Note: the PDK is modified. The flow below ran on ASAP7 with modified .lib files, in which the cells' delays, pin capacitances and power were randomly rescaled. The results are therefore not those of the original ASAP7. The other PDK files (.lef, .gds, wire RC) are unchanged.

==> src/rtl/multicycle_controller.sv <==
// multicycle_controller
// Control unit of the multicycle accumulator CPU. Sequences fetch, decode,
// execute and write-back of the 1-byte register ops and the 3-byte memory
// format (LDA/STA/JMP/JZ/JC) by driving every datapath strobe and select.
// Optional feature macro: CU_HALT_EN (opcode 1001 enters a sticky HALT state;
// when undefined, 1001 decodes as NOP and `halted` is tied low).
module multicycle_controller (
  input  logic       clk,
  input  logic       rst,
  input  logic [3:0] IrToCU,
  input  logic [2:0] CznToCU,
  output logic       pcInc,
  output logic       pcLoadEn,
  output logic       diLoadEn,
  output logic       irWriteEn,
  output logic       trWriteEn,
  output logic       bRegWriteEn,
  output logic       aRegWriteEn,
  output logic       aluResWriteEn,
  output logic       ldCZN,
  output logic       accumulatorWriteEn,
  output logic       memoryWriteEn,
  output logic       PcOrTR,
  output logic       regOrMem,
  output logic       RegBOr0,
  output logic       RegAOr0,
  output logic [1:0] accAddressSel,
  output logic [1:0] aluOpControl,
  output logic       halted
);

  typedef enum logic [3:0] {
    FETCH1,
    DECODE,
    RDA,
    EXEC,
    WB,
    FETCH2,
    FETCH3,
    MEMX,
    MV,
    LD3,
    ST3
`ifdef CU_HALT_EN
    , HALT
`endif
  } stateT;

  // IR[7:5] codes of the 3-byte memory format
  localparam logic [2:0] OP_LDA = 3'b000;
  localparam logic [2:0] OP_STA = 3'b001;
  localparam logic [2:0] OP_JMP = 3'b010;
  localparam logic [2:0] OP_JZ  = 3'b011;
  localparam logic [2:0] OP_JC  = 3'b101;

  stateT      state;
  logic [2:0] op_q;   // memory-format opcode, kept because byte2 overwrites IR
  logic [1:0] alu_q;  // reg-op ALU function, held for EXEC

  logic isRegOp;
  logic isMemFmt;

  // The N flag is not consumed by any branch condition.
  logic unusedFlagN;
  assign unusedFlagN = CznToCU[2];

  // Opcode classification from IR[7:5]/IR[7:6]; 100x is the NOP/HALT group
  always_comb begin
    isRegOp  = (IrToCU[3:2] == 2'b11);
    isMemFmt = !isRegOp && (IrToCU[3:1] != 3'b100);
  end

  // Instruction sequencer: state register plus the opcode/ALU latches
  always_ff @(posedge clk or negedge rst) begin
    if (!rst) begin
      state <= FETCH1;
      op_q  <= 3'b000;
      alu_q <= 2'b00;
    end else begin
      case (state)
        FETCH1: state <= DECODE;
        DECODE: begin
          if (isRegOp) begin
            alu_q <= IrToCU[1:0];
            state <= RDA;
          end else if (isMemFmt) begin
            op_q  <= IrToCU[3:1];
            state <= FETCH2;
          end else begin
            state <= FETCH1;
`ifdef CU_HALT_EN
            if (IrToCU == 4'b1001) state <= HALT;
`endif
          end
        end
        RDA:    state <= EXEC;
        EXEC:   state <= WB;
        WB:     state <= FETCH1;
        FETCH2: state <= FETCH3;
        FETCH3: state <= MEMX;
        MEMX: begin
          if (op_q == OP_LDA || op_q == OP_STA) state <= MV;
          else                                  state <= FETCH1;
        end
        MV:     state <= (op_q == OP_LDA) ? LD3 : ST3;
        LD3:    state <= FETCH1;
        ST3:    state <= FETCH1;
`ifdef CU_HALT_EN
        HALT:   state <= HALT;
`endif
        default: state <= FETCH1;
      endcase
    end
  end

  // Moore decode of the registered state; only the MEMX branch looks at flags.
  // While reset is asserted every output sits at its default.
  always_comb begin
    pcInc              = 1'b0;
    pcLoadEn           = 1'b0;
    diLoadEn           = 1'b0;
    irWriteEn          = 1'b0;
    trWriteEn          = 1'b0;
    bRegWriteEn        = 1'b0;
    aRegWriteEn        = 1'b0;
    aluResWriteEn      = 1'b0;
    ldCZN              = 1'b0;
    accumulatorWriteEn = 1'b0;
    memoryWriteEn      = 1'b0;
    PcOrTR             = 1'b1;
    regOrMem           = 1'b0;
    RegBOr0            = 1'b0;
    RegAOr0            = 1'b0;
    accAddressSel      = 2'b00;
    aluOpControl       = 2'b00;
    halted             = 1'b0;
    if (rst) begin
      case (state)
        FETCH1: begin
          irWriteEn = 1'b1;
          pcInc     = 1'b1;
        end
        DECODE: begin
          if (isRegOp) begin
            accAddressSel = 2'b01;
            regOrMem      = 1'b1;
            bRegWriteEn   = 1'b1;
          end else if (isMemFmt) begin
            diLoadEn = 1'b1;
          end
        end
        RDA: begin
          accAddressSel = 2'b10;
          aRegWriteEn   = 1'b1;
        end
        EXEC: begin
          aluOpControl  = alu_q;
          aluResWriteEn = 1'b1;
          ldCZN         = 1'b1;
        end
        WB: begin
          accAddressSel      = 2'b01;
          accumulatorWriteEn = 1'b1;
        end
        FETCH2: begin
          irWriteEn = 1'b1;
          pcInc     = 1'b1;
        end
        FETCH3: begin
          trWriteEn = 1'b1;
          pcInc     = 1'b1;
        end
        MEMX: begin
          case (op_q)
            OP_JMP: pcLoadEn = 1'b1;
            OP_JZ:  pcLoadEn = CznToCU[1];
            OP_JC:  pcLoadEn = CznToCU[0];
            OP_LDA: begin
              PcOrTR      = 1'b0;
              regOrMem    = 1'b0;
              bRegWriteEn = 1'b1;
            end
            OP_STA: begin
              accAddressSel = 2'b00;
              regOrMem      = 1'b1;
              bRegWriteEn   = 1'b1;
            end
            default: ;
          endcase
        end
        MV: begin
          RegAOr0       = 1'b1;
          aluOpControl  = 2'b00;
          aluResWriteEn = 1'b1;
        end
        LD3: begin
          accAddressSel      = 2'b00;
          accumulatorWriteEn = 1'b1;
        end
        ST3: begin
          PcOrTR        = 1'b0;
          memoryWriteEn = 1'b1;
        end
`ifdef CU_HALT_EN
        HALT: halted = 1'b1;
`endif
        default: ;
      endcase
    end
  end

endmodule

==> config.mk <==
export PLATFORM = asap7
export DESIGN_NAME = multicycle_controller
export DESIGN_NICKNAME = d
export VERILOG_FILES = /design/src/rtl/multicycle_controller.sv
export SDC_FILE = /design/constraint.sdc
export NUM_CORES = 1
export LEC_CHECK = 0
export BUFFER_PORTS_ARGS = -buffer_cell BUFx2_ASAP7_75t_R
export CAP_MARGIN = 0
export CORE_UTILIZATION = 54
export CORNER = TC
export DETAILED_ROUTE_END_ITERATION = 7
export HOLD_SLACK_MARGIN = 15.0
export PLACE_DENSITY = 0.88
export SYNTH_ARGS = -nofsm -noshare
export SYNTH_HDL_FRONTEND = slang
export SYNTH_SLANG_ARGS = --single-unit
export TC_NLDM_LIB_FILES = /design/modified/asap7sc7p5t_AO_RVT_TT_nldm_211120.lib /design/modified/asap7sc7p5t_INVBUF_RVT_TT_nldm_220122.lib /design/modified/asap7sc7p5t_OA_RVT_TT_nldm_211120.lib /design/modified/asap7sc7p5t_SIMPLE_RVT_TT_nldm_211120.lib /design/modified/asap7sc7p5t_SEQ_RVT_TT_nldm_220123.lib
==> constraint.sdc <==
# times in ps, capacitances in fF
create_clock -name clk -period 310 [get_ports clk]
set_input_delay 46.5 -clock clk [delete_from_list [all_inputs] [get_ports clk]]
set_output_delay 46.5 -clock clk [all_outputs]
set_load 5 [all_outputs]
==> asap7_excerpts/config.mk <==
# Excerpt of asap7/config.mk
# A value set with ?= is a default, which the design's own settings replace.
export DONT_USE_CELLS          = *x1p*_ASAP7* *xp*_ASAP7*
export DONT_USE_CELLS          += SDF* ICG*
export PLACE_DENSITY ?= 0.60
export MIN_ROUTING_LAYER       ?= M2
export MIN_CLK_ROUTING_LAYER   ?= M4
export MAX_ROUTING_LAYER       ?= M7
==> asap7_excerpts/tech.lef <==
# Excerpt of asap7/lef/asap7_tech_1x_201209.lef
LAYER M2
  TYPE ROUTING ;
  DIRECTION HORIZONTAL ;
  WIDTH 0.018 ;
  PITCH 0.045 0.036 ;
END M2
LAYER M3
  TYPE ROUTING ;
  DIRECTION VERTICAL ;
  PITCH 0.036 ;
  WIDTH 0.018 ;
END M3
LAYER M4
  TYPE ROUTING ;
  DIRECTION HORIZONTAL ;
  PITCH 0.048 ;
  WIDTH 0.024 ;
END M4
LAYER M5
  TYPE ROUTING ;
  DIRECTION VERTICAL ;
  PITCH 0.048 ;
  WIDTH 0.024 ;
END M5
LAYER M6
  TYPE ROUTING ;
  DIRECTION HORIZONTAL ;
  PITCH 0.064 ;
  WIDTH 0.032 ;
END M6
LAYER M7
  TYPE ROUTING ;
  DIRECTION VERTICAL ;
  PITCH 0.064 ;
  WIDTH 0.032 ;
  TYPE ROUTING ;
  DIRECTION VERTICAL ;
END M7
# Excerpt of asap7/lef/asap7sc7p5t_28_R_1x_220121a.lef
SITE asap7sc7p5t
  CLASS CORE ;
  SIZE 0.054 BY 0.270 ;
END asap7sc7p5t
==> asap7_excerpts/setRC.tcl <==
# Excerpt of asap7/setRC.tcl
# Resistance in kohm and capacitance in fF, per um of wire. Final timing uses extracted values instead.
set_layer_rc -layer M2 -resistance 4.62311E-02 -capacitance 1.84542E-01
set_layer_rc -layer M3 -resistance 3.63251E-02 -capacitance 1.53955E-01
set_layer_rc -layer M4 -resistance 2.03083E-02 -capacitance 1.89434E-01
set_layer_rc -layer M5 -resistance 1.93005E-02 -capacitance 1.71593E-01
set_layer_rc -layer M6 -resistance 1.18619E-02 -capacitance 1.76146E-01
set_layer_rc -layer M7 -resistance 1.25311E-02 -capacitance 1.47030E-01
set_wire_rc -signal -resistance 3.23151E-02 -capacitance 1.73323E-01
set_wire_rc -clock -resistance 5.13971E-02 -capacitance 1.44549E-01
==> asap7_excerpts/modified/cells.lib <==
/* Modified .lib (not the original ASAP7 values) */
/* An excerpt, not the whole library; the values are the modified ones that the flow read. Cells:
   for some kinds of gate, the type with the most instances after synthesis of run 1. It also covers
   part of the worst setup path after layout of run 1. Some of that path's arcs have their delay
   table, with only the index points near the path's slews and loads. Of an arc's conditions, only
   those that set its delay on the path are kept. Further tables are examples, with their first few
   index points only. All files have the units and conditions of the first. Everything else is left
   out. */
/* /design/modified/asap7sc7p5t_AO_RVT_TT_nldm_211120.lib (modified) */
library (asap7sc7p5t_AO_RVT_TT_nldm_211120) {
  delay_model : table_lookup;
  capacitive_load_unit (1,ff);
  leakage_power_unit : "1pW";
  time_unit : "1ps";
  voltage_unit : "1V";
  nom_voltage : 0.7;
  lu_table_template (delay_template_7x7_x1) {
    variable_1 : input_net_transition;
    variable_2 : total_output_net_capacitance;
  }
  power_lut_template (power_template_7x7_x1) {
    variable_1 : input_transition_time;
    variable_2 : total_output_net_capacitance;
  }
  cell (AO21x1_ASAP7_75t_R) {
    area : 0.08748;
    leakage_power () {
      value : 105.56;
    }
    pin (Y) {
      direction : output;
      function : "(A1 * A2) + (B)";
      internal_power () {
        related_pin : "B";
        when : "(!A1 * !A2)";
        rise_power (power_template_7x7_x1) {
          index_1 ("5, 10, 20");
          index_2 ("0.72, 1.44, 2.88");
          values ( \
            "0.082879, 0.0862033, 0.0889249", \
            "0.0794678, 0.0826043, 0.085426", \
            "0.0761255, 0.078769, 0.0823296" \
          );
        }
      }
    }
    pin (A1) {
      direction : input;
      capacitance : 0.778435;
      rise_capacitance : 0.778435;
      fall_capacitance : 0.766471;
    }
    pin (A2) {
      direction : input;
      capacitance : 0.798028;
      rise_capacitance : 0.798028;
      fall_capacitance : 0.797454;
    }
    pin (B) {
      direction : input;
      capacitance : 0.799032;
      rise_capacitance : 0.790314;
      fall_capacitance : 0.799032;
    }
  }
  cell (AO32x1_ASAP7_75t_R) {
    area : 0.11664;
    pin (Y) {
      direction : output;
      function : "(A1 * A2 * A3) + (B1 * B2)";
      timing () {
        related_pin : "B2";
        timing_sense : positive_unate;
        timing_type : combinational;
        when : "(A1 * A2 * !A3 * B1)";
        cell_fall (delay_template_7x7_x1) {
          index_1 ("20, 40");
          index_2 ("1.44, 2.88, 5.76");
          values ( \
            "30.0727, 34.7846, 43.0797", \
            "35.5655, 40.2238, 48.5222" \
          );
        }
      }
    }
    pin (A1) {
      direction : input;
      capacitance : 0.703359;
      rise_capacitance : 0.697915;
      fall_capacitance : 0.703359;
    }
    pin (A2) {
      direction : input;
      capacitance : 0.583621;
      rise_capacitance : 0.583621;
      fall_capacitance : 0.578455;
    }
    pin (A3) {
      direction : input;
      capacitance : 0.651458;
      rise_capacitance : 0.651458;
      fall_capacitance : 0.645471;
    }
    pin (B1) {
      direction : input;
      capacitance : 0.620271;
      rise_capacitance : 0.620271;
      fall_capacitance : 0.620252;
    }
    pin (B2) {
      direction : input;
      capacitance : 0.561586;
      rise_capacitance : 0.561586;
      fall_capacitance : 0.553664;
    }
  }
}
/* /design/modified/asap7sc7p5t_INVBUF_RVT_TT_nldm_220122.lib (modified) */
library (asap7sc7p5t_INVBUF_RVT_TT_nldm_211120) {
  lu_table_template (delay_template_7x7_x1) {
    variable_1 : input_net_transition;
    variable_2 : total_output_net_capacitance;
  }
  cell (BUFx2_ASAP7_75t_R) {
    area : 0.0729;
    leakage_power () {
      value : 118.691;
    }
    pin (Y) {
      direction : output;
      function : "A";
    }
    pin (A) {
      direction : input;
      capacitance : 0.646478;
      rise_capacitance : 0.646478;
      fall_capacitance : 0.646418;
    }
  }
  cell (BUFx6f_ASAP7_75t_R) {
    area : 0.1458;
    pin (Y) {
      direction : output;
      function : "A";
      timing () {
        related_pin : "A";
        timing_sense : positive_unate;
        timing_type : combinational;
        cell_fall (delay_template_7x7_x1) {
          index_1 ("10, 20");
          index_2 ("2.88, 5.76, 11.52");
          values ( \
            "21.5767, 24.3222, 28.9184", \
            "25.9377, 28.6443, 33.241" \
          );
        }
      }
    }
    pin (A) {
      direction : input;
      capacitance : 1.45547;
      rise_capacitance : 1.45404;
      fall_capacitance : 1.45547;
    }
  }
  cell (INVx1_ASAP7_75t_R) {
    area : 0.04374;
    leakage_power () {
      value : 40.4155;
    }
    pin (Y) {
      direction : output;
      function : "!A";
      timing () {
        related_pin : "A";
        timing_sense : negative_unate;
        timing_type : combinational;
        cell_rise (delay_template_7x7_x1) {
          index_1 ("5, 10");
          index_2 ("0.72, 1.44");
          values ( \
            "7.25251, 10.3333", \
            "9.13433, 12.1967" \
          );
        }
      }
    }
    pin (A) {
      direction : input;
      capacitance : 0.824504;
      rise_capacitance : 0.824504;
      fall_capacitance : 0.824131;
    }
  }
}
/* /design/modified/asap7sc7p5t_OA_RVT_TT_nldm_211120.lib (modified) */
library (asap7sc7p5t_OA_RVT_TT_nldm_211120) {
  lu_table_template (delay_template_7x7_x1) {
    variable_1 : input_net_transition;
    variable_2 : total_output_net_capacitance;
  }
  cell (OA21x2_ASAP7_75t_R) {
    area : 0.10206;
    leakage_power () {
      value : 129.81;
    }
    pin (Y) {
      direction : output;
      function : "(A1 * B) + (A2 * B)";
      timing () {
        related_pin : "A1";
        timing_sense : positive_unate;
        timing_type : combinational;
        cell_rise (delay_template_7x7_x1) {
          index_1 ("5, 10, 20");
          index_2 ("1.44, 2.88");
          values ( \
            "21.2452, 24.9598", \
            "22.7771, 26.4892", \
            "26.1113, 29.767" \
          );
        }
      }
    }
    pin (A1) {
      direction : input;
      capacitance : 0.682261;
      rise_capacitance : 0.672988;
      fall_capacitance : 0.682261;
    }
    pin (A2) {
      direction : input;
      capacitance : 0.719416;
      rise_capacitance : 0.718227;
      fall_capacitance : 0.719416;
    }
    pin (B) {
      direction : input;
      capacitance : 0.704364;
      rise_capacitance : 0.704364;
      fall_capacitance : 0.695087;
    }
  }
}
/* /design/modified/asap7sc7p5t_SIMPLE_RVT_TT_nldm_211120.lib (modified) */
library (asap7sc7p5t_SIMPLE_RVT_TT_nldm_211120) {
  lu_table_template (delay_template_7x7_x1) {
    variable_1 : input_net_transition;
    variable_2 : total_output_net_capacitance;
  }
  power_lut_template (power_template_7x7_x1) {
    variable_1 : input_transition_time;
    variable_2 : total_output_net_capacitance;
  }
  cell (AND2x2_ASAP7_75t_R) {
    area : 0.08748;
    leakage_power () {
      value : 146.79;
    }
    pin (Y) {
      direction : output;
      function : "(A * B)";
      timing () {
        related_pin : "A";
        timing_sense : positive_unate;
        timing_type : combinational;
        cell_rise (delay_template_7x7_x1) {
          index_1 ("5, 10");
          index_2 ("1.44, 2.88");
          values ( \
            "17.267, 20.451", \
            "18.3433, 21.5178" \
          );
        }
      }
      internal_power () {
        related_pin : "B";
        rise_power (power_template_7x7_x1) {
          index_1 ("5, 10, 20");
          index_2 ("1.44, 2.88");
          values ( \
            "0.213618, 0.223289", \
            "0.209492, 0.219057", \
            "0.20206, 0.207611" \
          );
        }
      }
    }
    pin (A) {
      direction : input;
      capacitance : 0.66699;
      rise_capacitance : 0.66699;
      fall_capacitance : 0.648742;
    }
    pin (B) {
      direction : input;
      capacitance : 0.726324;
      rise_capacitance : 0.725914;
      fall_capacitance : 0.726324;
    }
  }
  cell (NAND2x1_ASAP7_75t_R) {
    area : 0.08748;
    leakage_power () {
      value : 72.076;
    }
    pin (Y) {
      direction : output;
      function : "(!A) + (!B)";
    }
    pin (A) {
      direction : input;
      capacitance : 1.19812;
      rise_capacitance : 1.19812;
      fall_capacitance : 1.1543;
    }
    pin (B) {
      direction : input;
      capacitance : 1.1983;
      rise_capacitance : 1.1965;
      fall_capacitance : 1.1983;
    }
  }
  cell (NAND2x2_ASAP7_75t_R) {
    area : 0.1458;
    pin (Y) {
      direction : output;
      function : "(!A) + (!B)";
      timing () {
        related_pin : "B";
        timing_sense : negative_unate;
        timing_type : combinational;
        cell_rise (delay_template_7x7_x1) {
          index_1 ("40, 80");
          index_2 ("1.44, 2.88");
          values ( \
            "20.6831, 26.0434", \
            "28.0917, 35.5325" \
          );
        }
      }
    }
    pin (A) {
      direction : input;
      capacitance : 2.32568;
      rise_capacitance : 2.32568;
      fall_capacitance : 2.23552;
    }
    pin (B) {
      direction : input;
      capacitance : 2.46782;
      rise_capacitance : 2.46615;
      fall_capacitance : 2.46782;
    }
  }
  cell (NOR2x1_ASAP7_75t_R) {
    area : 0.08748;
    leakage_power () {
      value : 110.785;
    }
    pin (Y) {
      direction : output;
      function : "(!A * !B)";
      timing () {
        related_pin : "A";
        timing_sense : negative_unate;
        timing_type : combinational;
        cell_fall (delay_template_7x7_x1) {
          index_1 ("10, 20, 40");
          index_2 ("2.88, 5.76");
          values ( \
            "19.4865, 29.9663", \
            "23.4269, 33.73", \
            "30.8715, 41.5631" \
          );
        }
      }
    }
    pin (A) {
      direction : input;
      capacitance : 1.11151;
      rise_capacitance : 1.06975;
      fall_capacitance : 1.11151;
    }
    pin (B) {
      direction : input;
      capacitance : 1.12907;
      rise_capacitance : 1.12907;
      fall_capacitance : 1.12633;
    }
  }
  cell (OR3x1_ASAP7_75t_R) {
    area : 0.08748;
    leakage_power () {
      value : 80.0171;
    }
    pin (Y) {
      direction : output;
      function : "(A) + (B) + (C)";
      timing () {
        related_pin : "C";
        timing_sense : positive_unate;
        timing_type : combinational;
        cell_rise (delay_template_7x7_x1) {
          index_1 ("20, 40");
          index_2 ("0.72, 1.44, 2.88, 5.76");
          values ( \
            "20.1109, 23.3669, 29.5339, 41.6046", \
            "24.8272, 28.1263, 34.3388, 46.4355" \
          );
        }
      }
    }
    pin (A) {
      direction : input;
      capacitance : 0.810367;
      rise_capacitance : 0.810367;
      fall_capacitance : 0.807494;
    }
    pin (B) {
      direction : input;
      capacitance : 0.757695;
      rise_capacitance : 0.742188;
      fall_capacitance : 0.757695;
    }
    pin (C) {
      direction : input;
      capacitance : 0.758087;
      rise_capacitance : 0.741133;
      fall_capacitance : 0.758087;
    }
  }
  cell (TIEHIx1_ASAP7_75t_R) {
    area : 0.04374;
    leakage_power () {
      value : 0.84176;
    }
    pin (H) {
      direction : output;
      function : "1";
    }
  }
  cell (XNOR2x1_ASAP7_75t_R) {
    area : 0.17496;
    leakage_power () {
      value : 262.553;
    }
    pin (Y) {
      direction : output;
      function : "(A * B) + (!A * !B)";
      timing () {
        related_pin : "A";
        timing_sense : positive_unate;
        timing_type : combinational;
        when : "B";
        cell_rise (delay_template_7x7_x1) {
          index_1 ("5, 10, 20");
          index_2 ("0.72, 1.44, 2.88");
          values ( \
            "20.2039, 22.4815, 26.1159", \
            "21.7086, 23.886, 27.6039", \
            "24.9898, 27.1564, 30.9178" \
          );
        }
      }
    }
    pin (A) {
      direction : input;
      capacitance : 1.58034;
      rise_capacitance : 1.54581;
      fall_capacitance : 1.58034;
    }
    pin (B) {
      direction : input;
      capacitance : 1.577;
      rise_capacitance : 1.56566;
      fall_capacitance : 1.577;
    }
  }
}
/* /design/modified/asap7sc7p5t_SEQ_RVT_TT_nldm_220123.lib (modified) */
library (asap7sc7p5t_SEQ_RVT_TT_nldm_220123) {
  lu_table_template (delay_template_7x7) {
    variable_1 : input_net_transition;
    variable_2 : total_output_net_capacitance;
  }
  power_lut_template (passive_power_template_7x1) {
    variable_1 : input_transition_time;
  }
  cell (DFFASRHQNx1_ASAP7_75t_R) {
    area : 0.37908;
    leakage_power () {
      value : 279.898;
    }
    pin (QN) {
      direction : output;
      function : "IQN";
      timing () {
        related_pin : "CLK";
        timing_sense : non_unate;
        timing_type : rising_edge;
        cell_fall (delay_template_7x7) {
          index_1 ("10, 20, 40");
          index_2 ("5.76, 11.52");
          values ( \
            "82.3745, 103.994", \
            "85.7377, 107.359", \
            "91.4094, 113.046" \
          );
        }
      }
    }
    pin (CLK) {
      direction : input;
      capacitance : 0.611027;
      rise_capacitance : 0.611027;
      fall_capacitance : 0.608647;
      internal_power () {
        when : "(!D * !RESETN * !SETN * !QN)";
        rise_power (passive_power_template_7x1) {
          index_1 ("5, 10, 20");
          values ( \
            "0.365809, 0.361828, 0.355142" \
          );
        }
      }
    }
    pin (D) {
      direction : input;
      capacitance : 0.741416;
      rise_capacitance : 0.741416;
      fall_capacitance : 0.737557;
    }
    pin (RESETN) {
      direction : input;
      capacitance : 0.976523;
      rise_capacitance : 0.976523;
      fall_capacitance : 0.973268;
    }
    pin (SETN) {
      direction : input;
      capacitance : 1.42487;
      rise_capacitance : 1.42196;
      fall_capacitance : 1.42487;
    }
    ff (IQN,IQNN) {
      clear : "!SETN";
      clocked_on : "CLK";
      next_state : "!D";
      preset : "!RESETN";
    }
  }
}
# results with the modified .lib
# --- Yosys cells after proc, flatten, opt, wreduce, memory -nomap -nowiden ---
# Cells that the tools add are included.
classes:
  n_mux: 45
  bitwise: 1
  addsub: 0
  order_cmp: 0
  eq_ne: 16
  n_mul: 0
  n_div: 0
  n_shift: 0
  n_reduce_logical: 12
ops:
  columns: ["cell", "count"]
  rows:
  - ["1-bit two-way mux", 32]
  - ["4-bit one-hot mux with 8 select lines", 1]
  - ["4-bit by 3-bit equality test with 1-bit output (second input constant)", 4]
  - ["4-bit equality test (second input constant)", 3]
  - ["4-bit by 2-bit equality test with 1-bit output (second input constant)", 2]
  - ["2-bit two-way mux", 4]
  - ["2-bit OR reduction", 4]
  - ["3-bit by 2-bit equality test with 1-bit output (second input constant)", 2]
  - ["3-bit two-way mux", 2]
  - ["1-bit one-hot mux with 2 select lines", 3]
  - ["2-bit one-hot mux with 3 select lines", 1]
  - ["4-bit by 1-bit equality test with 1-bit output (second input constant)", 1]
  - ["4-bit logical NOT", 1]
  - ["4-bit two-way mux", 1]
  - ["3-bit by 1-bit equality test with 1-bit output (second input constant)", 1]
  - ["3-bit equality test (second input constant)", 1]
  - ["3-bit logical NOT", 1]
  - ["3-bit inequality test (second input constant)", 1]
  - ["1-bit one-hot mux with 3 select lines", 1]
  - ["3-bit AND reduction", 1]
  - ["3-bit OR reduction", 1]
  - ["2-bit equality test (second input constant)", 1]
  - ["2-bit AND reduction", 1]
  - ["1-bit logical AND", 1]
  - ["other kinds (3)", 3]
totals:
  mem_count: 0
  ff_bits: 9
  ram_bits: 0
  latch_bits: 0
  rom_bits: 0
  inputBits: 9
  wordCells: 77
  out_inout_bits: 20

# --- Depth between registers and ports, before layout ---
# Gate-level depths: netlist of run 1.
logic_depth:
  depth_word: 7
  mapped_depth: 5
  mapped_depth_nobuf: 4

# --- Least setup slack after synthesis of run 1 ---
# OpenSTA, ideal clock, no wires.
synth_timing:
  kind: "flip-flop to output port"
  start: "register state[0]"
  end: "output aluResWriteEn"
  n_path_buf: 1
  t_required_ps: 263.5
  path_stages_with_launch: 5
  arrival_ps: 218.4
  setup_slack_ps: 45.0
  path_cell_list: "DFFASRHQNx1 -> BUFx3 -> OR4x2 -> INVx3 -> AO21x1"
synth_via:
  elab_chain_cells: 4
  elab_cells_between_ends: 5
  cone_classes: "eq/ne (2); mux (2); reduce/logical (1)"
synth_rtl:
  columns: ["item", "line", "text"]
  rows:
  - ["start: declaration", "56", "stateT state;"]
  - ["start signal: assignment", "105", "MV: state <= (op_q == OP_LDA) ? LD3 : ST3;"]
  - ["4-bit equality test / 4-bit by 2-bit equality test with 1-bit output (equally long branches)", "138", "case (state)"]
  - ["2-bit OR reduction (no line) (*)", null, null]
  - ["1-bit two-way mux (*)", "138", null]
  - ["1-bit two-way mux (*)", "137", "if (rst) begin"]
  - ["end: declaration", "19", "output logic aluResWriteEn,"]
# Mark *: on every way between the ends. The rest lies on a longest branch, timed or not.

# --- Final worst setup path of run 1 ---
layout_timing:
  start: "register state[2]"
  end: "output regOrMem"
layout_via:
  elab_chain_cells: 3
  elab_cells_between_ends: 4
  cone_classes: "eq/ne (2); mux (2)"
layout_rtl:
  columns: ["item", "line", "text"]
  rows:
  - ["4-bit by 3-bit equality test with 1-bit output / 4-bit by 1-bit equality test with 1-bit output (equally long branches)", "138", null]
  - ["1-bit one-hot mux with 2 select lines (*)", "138", null]
  - ["1-bit two-way mux (*)", "137", null]
  - ["end: declaration", "24", "output logic regOrMem,"]
# Marks and branches as above.

# --- The excerpt's cells in the synthesized netlist of run 1 ---
synth_cell_usage:
  columns: ["cell_type", "count", "total_area_um2"]
  rows:
  - ["INVx1", 10, 0.437]
  - ["DFFASRHQNx1", 9, 3.412]
  - ["AND2x2", 9, 0.787]
  - ["AO21x1", 7, 0.612]
  - ["OA21x2", 6, 0.612]
  - ["AO32x1", 4, 0.467]
  - ["NAND2x1", 4, 0.350]
  - ["NOR2x1", 4, 0.350]
  - ["BUFx2", 4, 0.292]
  - ["OR3x1", 3, 0.262]
  - ["BUFx6f", 2, 0.292]
  - ["XNOR2x1", 1, 0.175]
  - ["NAND2x2", 1, 0.146]
  - ["TIEHIx1", 1, 0.044]
  - ["other types (14)", 28, 2.799]
  - ["total", 93, 11.037]

# --- Cell delays on the worst setup path of the routed design of run 1 ---
# Loads are pin plus wire capacitance. Wire resistance can move a delay away from a plain table lookup.
layout_launch:
  kind: "flip-flop to output port"
  launch_clk_at_ps: 52.5
layout_path_arcs:
  columns: ["cell_type", "pins", "edges", "input_wire_delay_ps", "input_transition_ps", "load_fF", "arc_delay_ps", "out_arrival_ps"]
  rows:
  - ["DFFASRHQNx1", "CLK to QN", "rise to fall", 0.0, 27.4, 8.43, 97.1, 149.6]
  - ["NAND2x2", "B to Y", "fall to rise", 1.6, 77.5, 2.57, 33.3, 184.5]
  - ["OR3x1", "C to Y", "rise to rise", 0.2, 36.0, 2.06, 29.7, 214.4]
  - ["NOR2x1", "A to Y", "rise to fall", 0.2, 23.2, 3.16, 25.5, 240.2]
  - ["AO32x1", "B2 to Y", "fall to fall", 0.3, 33.7, 1.53, 34.1, 274.6]
  - ["BUFx6f", "A to Y", "fall to fall", 0.1, 14.3, 5.17, 25.4, 300.0]
layout_capture:
  arrival_ps: 300.6
  t_required_ps: 263.5
  setup_slack_ps: -37.1

# results with the modified .lib
==> results_dict.tcl, run 1 <==
set metrics [dict create \
    dp_worst_setup_slack_ps 17.6 \
    ys.warnings.count 1 \
    failed_checks "setup timing" \
    setup.worst_path.end_class "output port" \
    cts_inserted_buffers 3 \
    cts-root-to-sink-buffers 2 \
    power_per_cell_area_nw_per_um2 24100 \
    die-height_um 6.52 \
    post_synth_instance_area_um2 11.0 \
    cts_tree "done" \
    wire_length_of_the_first_global_routing_pass_um 466 \
    drt_iter0_drc 49 \
    globalRoutem3Util 0.191 \
    gpl.final_weighted_congestion 0.487 \
    fp.dieW_um 6.52 \
    outcome "finished with violations" \
    placement.io_buffers 25 \
    critPathLaunchType "flop" \
    worstSkewPairLatency_ps 52 \
    avgSynthCellArea_um2 0.119 \
    place_inst 158 \
    final_cell_mix "19 x BUFx6f_ASAP7_75t_R, 17 x BUFx3_ASAP7_75t_R, 12 x BUFx2_ASAP7_75t_R" \
    grt_max_degree 13 \
    grt-ovfl-total 0 \
    yosys.cell_types.count 28 \
    finalPower_mw 0.416 \
    post-route-util 0.892 \
    post_synth_fa_ha_maj_area_fraction 0 \
    synth-compound-area-share 0.210 \
    post_synth_and_or_nand_nor_area_fraction 0.339 \
    timing.critical_path.required_ps 264 \
    seq_area_frac_synth 0.309 \
    final_period_minus_worst_setup_slack_ps 347 \
    routed_length_per_placed_instance_um 1.71 \
    hold_path_class "primary input to flop" \
    die-area_um2 42.5 \
    power_leakage_nw 16.5 \
    pin_count 29 \
    async_flop_share 1.00 \
    gate_count_post_synth 93 \
    first_global_vias 1042 \
    fp.coreArea_um2 19.4 \
    synth_comb_area_leader "simple AND/OR/NAND/NOR gates" \
    top_flip_flop_cell_by_instance_count_after_synthesis "DFFASRHQNx1_ASAP7_75t_R" \
    ys_ff_latch 9 \
    timing.critical_path.arrival_ps 301 \
    post_drt_via_cell_ratio 6.24 \
    fin_nets 152 \
    worstSetupPathType "flop to output port" \
    rsz0062_at_grt "true" \
    layout_commonest_cell "BUFx6f_ASAP7_75t_R" \
    synthToLayoutAreaGrowth_pct 56.5 \
    finish_stage_setup_viols 17 \
    clock-root-buffer "BUFx2_ASAP7_75t_R" \
    clock-sinks 9 \
    dpl.hpwl_um 196 \
    max_vdd_drop_mv 8.34 \
    layoutNonFillerInstCount 174 \
    fin_crit_sh 1.12 \
    timing.final.ws_setup_ps -37.1 \
    skew_ps 3.33 \
    htree_num_levels 1 \
    final_hold_violation_count 0 \
    global_route_m2_utilization 0.166 \
    drt_wl_total_um 297 \
    critical_path_peak_fanout 6 \
    drc_errors 0 \
    groute.usage.overall 0.0891 \
    num_rows 16 \
    cap_viol_max_count 0 \
    m4_usage 0.0260 \
    relSlewSlack 0.720 \
    fmaxAchievable_mhz 2880 \
    xor_xnor_share_of_the_synthesized_area 0.0159 \
    top_usage_layer "M3" \
    initial_utilization 0.570 \
    num_antenna_cells 0 \
    tightest_slew_ps 89.5 \
    post_route_cells_drive_above_1_share 0.570 \
    firstDrtPassIters 2 \
    clock_pin_slew_worst_setup_and_hold_paths_ps 27 \
    reg2reg_slack_ps 45 \
    detail-route-antenna-nets 0 \
    route.vias.total 1086 \
    slew_viol_final 0 \
]
## final timing paths
kind,startpoint,endpoint,cells after the start
hold / removal,IrToCU[0],alu_q[0]$_DFFE_PN0P_,2
setup reg to reg,state[2]$_DFF_PN0_,alu_q[1]$_DFFE_PN0P_,5
hold reg to reg,alu_q[0]$_DFFE_PN0P_,alu_q[0]$_DFFE_PN0P_,2
max in group asynchronous,rst,alu_q[0]$_DFFE_PN0P_,3
min in group asynchronous,rst,op_q[2]$_DFFE_PN0P_,3
setup / recovery,state[2]$_DFF_PN0_,regOrMem,5
## state kept, by name, indices dropped and copies added (netlist names)
signal  flops
state       4
alu_q       2
op_q        3
## logic make-up after synthesis
| group | after synthesis |
|---|---|
| simple gates | 40 |
| flops | 9 |
| buf+inv | 19 |
| xor+xnor | 1 |
| compound gates | 22 |
| other cells | 2 |
## timing repair
item | CTS | global route
setup buffers | 9 | 2
pin swaps | 9 | 5
endpoints found under the hold margin | 3 | 0
gates resized for setup | 46 | 10
hold buffers | 1 | 0
setup endpoints to repair | 18 | 18
## report_power, final
group	leakage (nW)	internal (mW)	switching, mW	total [mW]
registers	1.54	0.0776	0.0206	0.0982
clock network	0.237	0.0166	0.0154	0.0321
logic	14.7	0.153	0.133	0.285
total	16.5	0.247	0.169	0.416
## cells in the mapped netlist (all sizes together) (2+ instances only)
cell	n	area share
INV	11	0.046
AND2	9	0.071
AND3	9	0.071
DFFASRHQN	9	0.31
BUF	8	0.071
AO21	7	0.055
OA21	6	0.055
AND4	5	0.050
NAND2	5	0.045
AO32	4	0.042
NOR2	4	0.032
OR3	3	0.024
OR4	3	0.030
OA211	2	0.021
OR2	2	0.016
## worst max-delay path: stages (launching register included)
cell and delay [ps]:
DFFASRHQNx1_ASAP7_75t_R 97, NAND2x2_ASAP7_75t_R 33, OR3x1_ASAP7_75t_R 30, NOR2x1_ASAP7_75t_R 26, AO32x1_ASAP7_75t_R 34, BUFx6f_ASAP7_75t_R 25
## area by class of cell
type | instances | area, um2
Tie cell | 11 | 0.481
Clock buffer | 4 | 0.292
Multi-Input combinational cell | 63 | 6.78
Inverter | 11 | 0.539
Timing Repair Buffer | 44 | 4.84
Tap cell | 32 | 0.933
Fill cell | 73 | 2.08
Sequential cell | 9 | 3.41
## stage by stage
step	hold slack [ps]	cell area [um2]	setup TNS, ps
CTS	18.2	16.8	-266
floorplan	25.3	11.4	0
global placement	73.9	14.0	0
global route	15.0	17.3	-479
finish	16.8	17.3	-365
detailed placement	74.0	14.0	0
## layer usage
| layer | part of all wire | routed length, um |
|---|---|---|
| M3 | 0.53 | 156 |
| M2 | 0.31 | 92 |
| M6 | 0 | 0 |
| M4 | 0.10 | 31 |
| M7 | 0 | 0 |
| M5 | 0.057 | 17 |
(Power assumes the default switching activity.)
==> run 2, diff against run 1 <==
Settings changed: BUFFER_PORTS_ARGS -buffer_cell BUFx2_ASAP7_75t_R to default, CORE_UTILIZATION 54 to 65, DONT_BUFFER_PORTS from default to 1, PLACE_DENSITY 0.88 to 0.87.
# results with the modified .lib
==> run 2 against run 1 <==
  * The flow still finishes with violations (setup timing)
  * Largest power group unchanged
  * Global-route usage down 0.090 points
  * Core utilization up 5.8 points
  * Cell area down 16%
  * Critical path type unchanged
  * Highest routed layer unchanged
==> results_dict.tcl, run 2 (same netlist as run 1, synthesis figures left out) <==
set metrics [dict create \
    critical_path_peak_fanout 4 \
    fin_crit_sh 1.06 \
    worstHoldStart "IrToCU[2]" \
    timing.critical_path.arrival_ps 282 \
    hold_path_depth 2 \
    initial_utilization 0.721 \
    largest_reg_flops 4 \
    htree_num_levels 1 \
    finish_stage_setup_viols 10 \
    cts-root-to-sink-buffers 2 \
    biggestRegsByFlops "state: 4 flops, op_q: 3 flops, alu_q: 2 flops" \
    wirelength_m2_um 72 \
    clock-sinks 9 \
    grt_max_degree 15 \
    final_period_minus_worst_setup_slack_ps 328 \
    final_hold_violation_count 0 \
    cts_tree "done" \
    m3_wirelength_from_detailed_routing_um 155 \
    detail-route-antenna-nets 0 \
    power_leakage_nw 11.0 \
    final_cell_mix "14 x BUFx3_ASAP7_75t_R, 10 x BUFx2_ASAP7_75t_R, 9 x INVx1_ASAP7_75t_R, 9 x DFFASRHQNx1_ASAP7_75t_R, 9 x TIEHIx1_ASAP7_75t_R" \
    wire_length_of_the_first_global_routing_pass_um 393 \
    cts_inserted_buffers 3 \
    power_per_cell_area_nw_per_um2 26700 \
    power.net_switching_mw 0.164 \
    first_global_vias 906 \
    finalPower_mw 0.389 \
    comb_power_share 0.662 \
    failed_checks "setup timing" \
    post_route_cells_drive_above_1_share 0.533 \
    pin_count 29 \
    post_drt_via_cell_ratio 6.90 \
    routed_length_per_placed_instance_um 1.99 \
    wl_m4_um 56 \
    power.share.switching 0.423 \
    num_rows 14 \
    groute.usage.overall 0.0882 \
    setup_total_negative_slack_ps -122 \
    p_int_mw 0.224 \
    fmaxAchievable_mhz 3050 \
    max_vdd_drop_mv 8.48 \
    route.vias.total 1035 \
    skew_ps 4.09 \
    worst_r2r_startpoint "state[2]$_DFF_PN0_" \
    dpl.hpwl_um 169 \
    grt-ovfl-total 0 \
    fin_nets 132 \
    clock_pin_slew_worst_setup_and_hold_paths_ps 28 \
    drt_iter0_drc 24 \
    die-area_um2 37.5 \
    outcome "finished with violations" \
    drc_errors 0 \
    p_clk_frac 0.081 \
    die-height_um 6.12 \
    layout_commonest_cell "BUFx3_ASAP7_75t_R" \
    drt_wl_total_um 298 \
    reg2regPathDepth 6 \
    hold_path_class "primary input to flop" \
    fp.dieW_um 6.12 \
    worstSetupPathType "flop to output port" \
    tightest_slew_ps 79.8 \
    rsz0062_at_grt "true" \
    timing.critical_path.required_ps 264 \
    gpl.final_weighted_congestion 0.535 \
    cap_viol_max_count 0 \
    r2r-end "op_q[0]$_DFFE_PN0P_" \
    firstDrtPassIters 4 \
    largest-register "state" \
    relSlewSlack 0.751 \
    critPathLaunchType "flop" \
    placement.io_buffers 0 \
    timing.final.ws_setup_ps -18.1 \
    clock-root-buffer "BUFx2_ASAP7_75t_R" \
    num_antenna_cells 0 \
    sequential_fraction_of_design_power 0.257 \
    setup.worst_path.end_class "output port" \
    synthToLayoutAreaGrowth_pct 31.8 \
    reg2reg_slack_ps 38 \
    min_delay_worst_endpoint "op_q[1]$_DFFE_PN0P_" \
    fp.coreArea_um2 15.3 \
    worstSkewPairLatency_ps 52 \
    slew_viol_final 0 \
]
-- run 2: changes by cell type in the layout (fill, tap and decap cells not counted), sizes merged --
cell  change
BUF      -20
-- run 2: per-layer routing --
| metal | vias to the layer above | share of wire | GRT usage |
|---|---|---|---|
| M1 | 364 | - | - |
| M2 | 515 | 0.24 | 0.156 |
| M3 | 132 | 0.52 | 0.196 |
| M4 | 24 | 0.19 | 0.0460 |
| M5 | 0 | 0.044 | 0.0316 |
| M6 | 0 | 0 | 0 |
| M7 | - | 0 | 0 |
-- run 2: cell type report --
class,count,area (um2)
timing repair buffer,24,2.25
tap,28,0.816
fill,34,0.758
inverter,11,0.525
multi-input combinational,63,6.78
tie,11,0.481
clock buffer,4,0.292
sequential,9,3.41
-- run 2: worst max-delay path by stage --
stage                            start               end  depth (start not counted)
detailed placement  state[2]$_DFF_PN0_          regOrMem                          4
CTS                 state[2]$_DFF_PN0_       bRegWriteEn                          4
finish              state[2]$_DFF_PN0_  accAddressSel[0]                          4
global route        state[2]$_DFF_PN0_  accAddressSel[0]                          4
floorplan           state[0]$_DFF_PN0_     aluResWriteEn                          4
global placement    state[2]$_DFF_PN0_          regOrMem                          4
-- run 2: critical path, stage by stage, from the launching register on --
cell and delay (ps):
DFFASRHQNx1_ASAP7_75t_R 93, NAND2x2_ASAP7_75t_R 35, OR3x1_ASAP7_75t_R 30, NOR2x1_ASAP7_75t_R 26, AO32x2_ASAP7_75t_R 45
-- run 2: metrics by stage --
stage,std cells,utilization,cell area (um2),worst slack [ps],hold WS [ps]
6_report,150,0.950,14.6,-18.1,21.1
5_1_grt,150,0.950,14.6,-22.7,19.3
4_1_cts,144,0.890,13.6,-9.75,15.9
3_5_place_dp,127,0.777,11.9,29.3,25.6
3_3_place_gp,127,0.777,11.9,31.1,25.7
2_1_floorplan,102,-,11.4,45.0,25.3
-- run 2: power groups by stage --
| stage | Sequential, mW | Clock (mW) | Combinational [mW] |
|---|---|---|---|
| CTS | 0.0979 | 0.0316 | 0.226 |
| global placement | 0.108 | 0 | 0.173 |
| global route | 0.101 | 0.0329 | 0.262 |
| detailed placement | 0.108 | 0 | 0.175 |
| finish | 0.0999 | 0.0316 | 0.257 |
| floorplan | 0.0954 | 0 | 0.183 |
-- run 2: what timing repair did --
action,in CTS,in global routing
hold buffers,5,1
gates resized for setup,11,9
setup endpoints to repair,14,14
pin swaps,5,5
endpoints found under the hold margin,12,1
setup buffers,8,5
==> run 3, diff against run 2 <==
Settings changed: CTS_BUF_LIST from default to BUFx4_ASAP7_75t_R, RECOVER_POWER from default to 50.
# results with the modified .lib
==> run 3 against run 2 <==
  * The flow still finishes with violations (setup timing)
  * Sequential power about the same
  * Clock-buffer cell count unchanged
  * Cell area decreased by 0.70%
==> results_dict.tcl, run 3 (same netlist as run 1, synthesis figures left out) <==
set metrics [dict create \
    worst_r2r_startpoint "state[2]$_DFF_PN0_" \
    worstHoldStart "IrToCU[2]" \
    clock-sinks 9 \
    post_drt_via_cell_ratio 6.84 \
    fp.coreArea_um2 15.3 \
    wire_length_of_the_first_global_routing_pass_um 420 \
    final_hold_violation_count 0 \
    post-route-util 0.944 \
    drt_iter0_drc 39 \
    power.net_switching_mw 0.160 \
    skew_ps 2.19 \
    htree_num_levels 1 \
    fmaxAchievable_mhz 3000 \
    power_per_cell_area_nw_per_um2 26900 \
    drt_wl_total_um 297 \
    biggestRegsByFlops "state: 4 flops, op_q: 3 flops, alu_q: 2 flops" \
    fin_crit_sh 1.08 \
    largest-register "state" \
    fin_nets 133 \
    reg2reg_slack_ps 27 \
    rsz0062_at_grt "true" \
    setup.worst_path.end_class "output port" \
    hold_path_class "primary input to flop" \
    cp_cell_sequence "NAND2x2 -> OR3x1 -> NOR2x1 -> AO32x2" \
    placement.io_buffers 0 \
    tightest_slew_ps 78.5 \
    clock_pin_slew_worst_setup_and_hold_paths_ps 19 \
    post_route_cells_drive_above_1_share 0.528 \
    power.share.switching 0.412 \
    critical_path_s_largest_stage_delay_ps 90 \
    cell_with_the_biggest_individual_delay_on_the_critical_path "DFFASRHQNx1_ASAP7_75t_R" \
    hold_path_depth 3 \
    finish_stage_setup_viols 13 \
    clock-root-buffer "BUFx4_ASAP7_75t_R" \
    cap_viol_max_count 0 \
    route.vias.total 1033 \
    worstSetupPathType "flop to output port" \
    die-area_um2 37.5 \
    sequential_fraction_of_design_power 0.258 \
    p_clk_frac 0.115 \
    failed_checks "setup timing" \
    critical_path_peak_fanout 4 \
    dp_worst_setup_slack_ps 29.3 \
    die-height_um 6.12 \
    grt-ovfl-total 0 \
    groute.usage.overall 0.0954 \
    fp.dieW_um 6.12 \
    comb_power_share 0.627 \
    cts_inserted_buffers 3 \
    relSlewSlack 0.755 \
    initial_utilization 0.721 \
    first_global_vias 939 \
    synthToLayoutAreaGrowth_pct 30.9 \
    cts_tree "done" \
    power_leakage_nw 10.7 \
    detail-route-antenna-nets 0 \
    timing.critical_path.required_ps 264 \
    firstDrtPassIters 4 \
    gpl.final_weighted_congestion 0.535 \
    worstSkewPairLatency_ps 61 \
    p_int_mw 0.228 \
    num_antenna_cells 0 \
    min_delay_worst_endpoint "state[0]$_DFF_PN0_" \
    timing.final.ws_setup_ps -23.5 \
    drc_errors 0 \
    grt_max_degree 15 \
    routed_length_per_placed_instance_um 1.97 \
    final_cell_mix "11 x BUFx2_ASAP7_75t_R, 11 x BUFx3_ASAP7_75t_R" \
    cts-root-to-sink-buffers 2 \
    timing.critical_path.arrival_ps 287 \
    pin_count 29 \
    reg2regPathDepth 6 \
    num_rows 14 \
    critPathLaunchType "flop" \
    r2r-end "alu_q[0]$_DFFE_PN0P_" \
    dpl.hpwl_um 169 \
    final_period_minus_worst_setup_slack_ps 334 \
    max_vdd_drop_mv 8.16 \
    largest_reg_flops 4 \
    outcome "finished with violations" \
    slew_viol_final 0 \
]
## run 3: what timing repair did
item	CTS	global route
gates resized for setup	12	2
hold buffers	9	2
pin swaps	5	7
setup buffers	8	1
endpoints found under the setup margin	15	16
endpoints found under the hold margin	15	2
## run 3: power groups by stage
| stage | logic, mW | registers (mW) | clock network (mW) |
|---|---|---|---|
| 2_1_floorplan | 0.183 | 0.0954 | 0 |
| 3_3_place_gp | 0.173 | 0.108 | 0 |
| 3_5_place_dp | 0.175 | 0.108 | 0 |
| 4_1_cts | 0.230 | 0.0982 | 0.0441 |
| 5_1_grt | 0.249 | 0.101 | 0.0465 |
| 6_report | 0.243 | 0.100 | 0.0448 |
## run 3: how the worst max path moves through the flow
stage	start	endpoint	slack, ps	depth (start not counted)
after CTS	state[2]$_DFF_PN0_	bRegWriteEn	-16	4
after floorplan	state[0]$_DFF_PN0_	aluResWriteEn	45	4
final	state[2]$_DFF_PN0_	accAddressSel[0]	-24	4
after detailed placement	state[2]$_DFF_PN0_	regOrMem	29	4
after global placement	state[2]$_DFF_PN0_	regOrMem	31	4
after global routing	state[2]$_DFF_PN0_	ldCZN	-28	4
## run 3: cell type report
type	count	area, um2
Multi-Input combinational cell	63	6.60
Sequential cell	9	3.41
Timing Repair Buffer	25	2.20
Fill cell	36	0.860
Tap cell	28	0.816
Inverter	11	0.525
Tie cell	11	0.481
Clock buffer	4	0.408
## run 3: metal layers
layer  share of wire  wire length [um]  global-route usage  vias to the layer above
M2              0.27                81               0.154                      544
M6                 0                 0                   0                        0
M7                 0                 0                   0                        -
M5             0.064                19              0.0485                        0
M4              0.15                45              0.0484                       24
M3              0.51               152               0.215                       98
M1                 -                 -                   -                      367
## run 3: per-stage QoR
step	TNS [ps]	hold slack [ps]	cell area [um2]	std cells	power, mW
6_report	-217	17.6	14.4	151	0.388
4_1_cts	-139	15.2	14.1	148	0.372
5_1_grt	-285	16.8	14.4	151	0.396
2_1_floorplan	0	25.3	11.4	102	0.279
3_3_place_gp	0	25.7	11.9	127	0.281
3_5_place_dp	0	25.6	11.9	127	0.283
## run 3: critical path: cells and delay by family, from the launching register on
kind               cells  cell delay, ps
DFF                    1              90
and+or+nand+nor        3              89
AOI/OAI and AO/OA      1              44
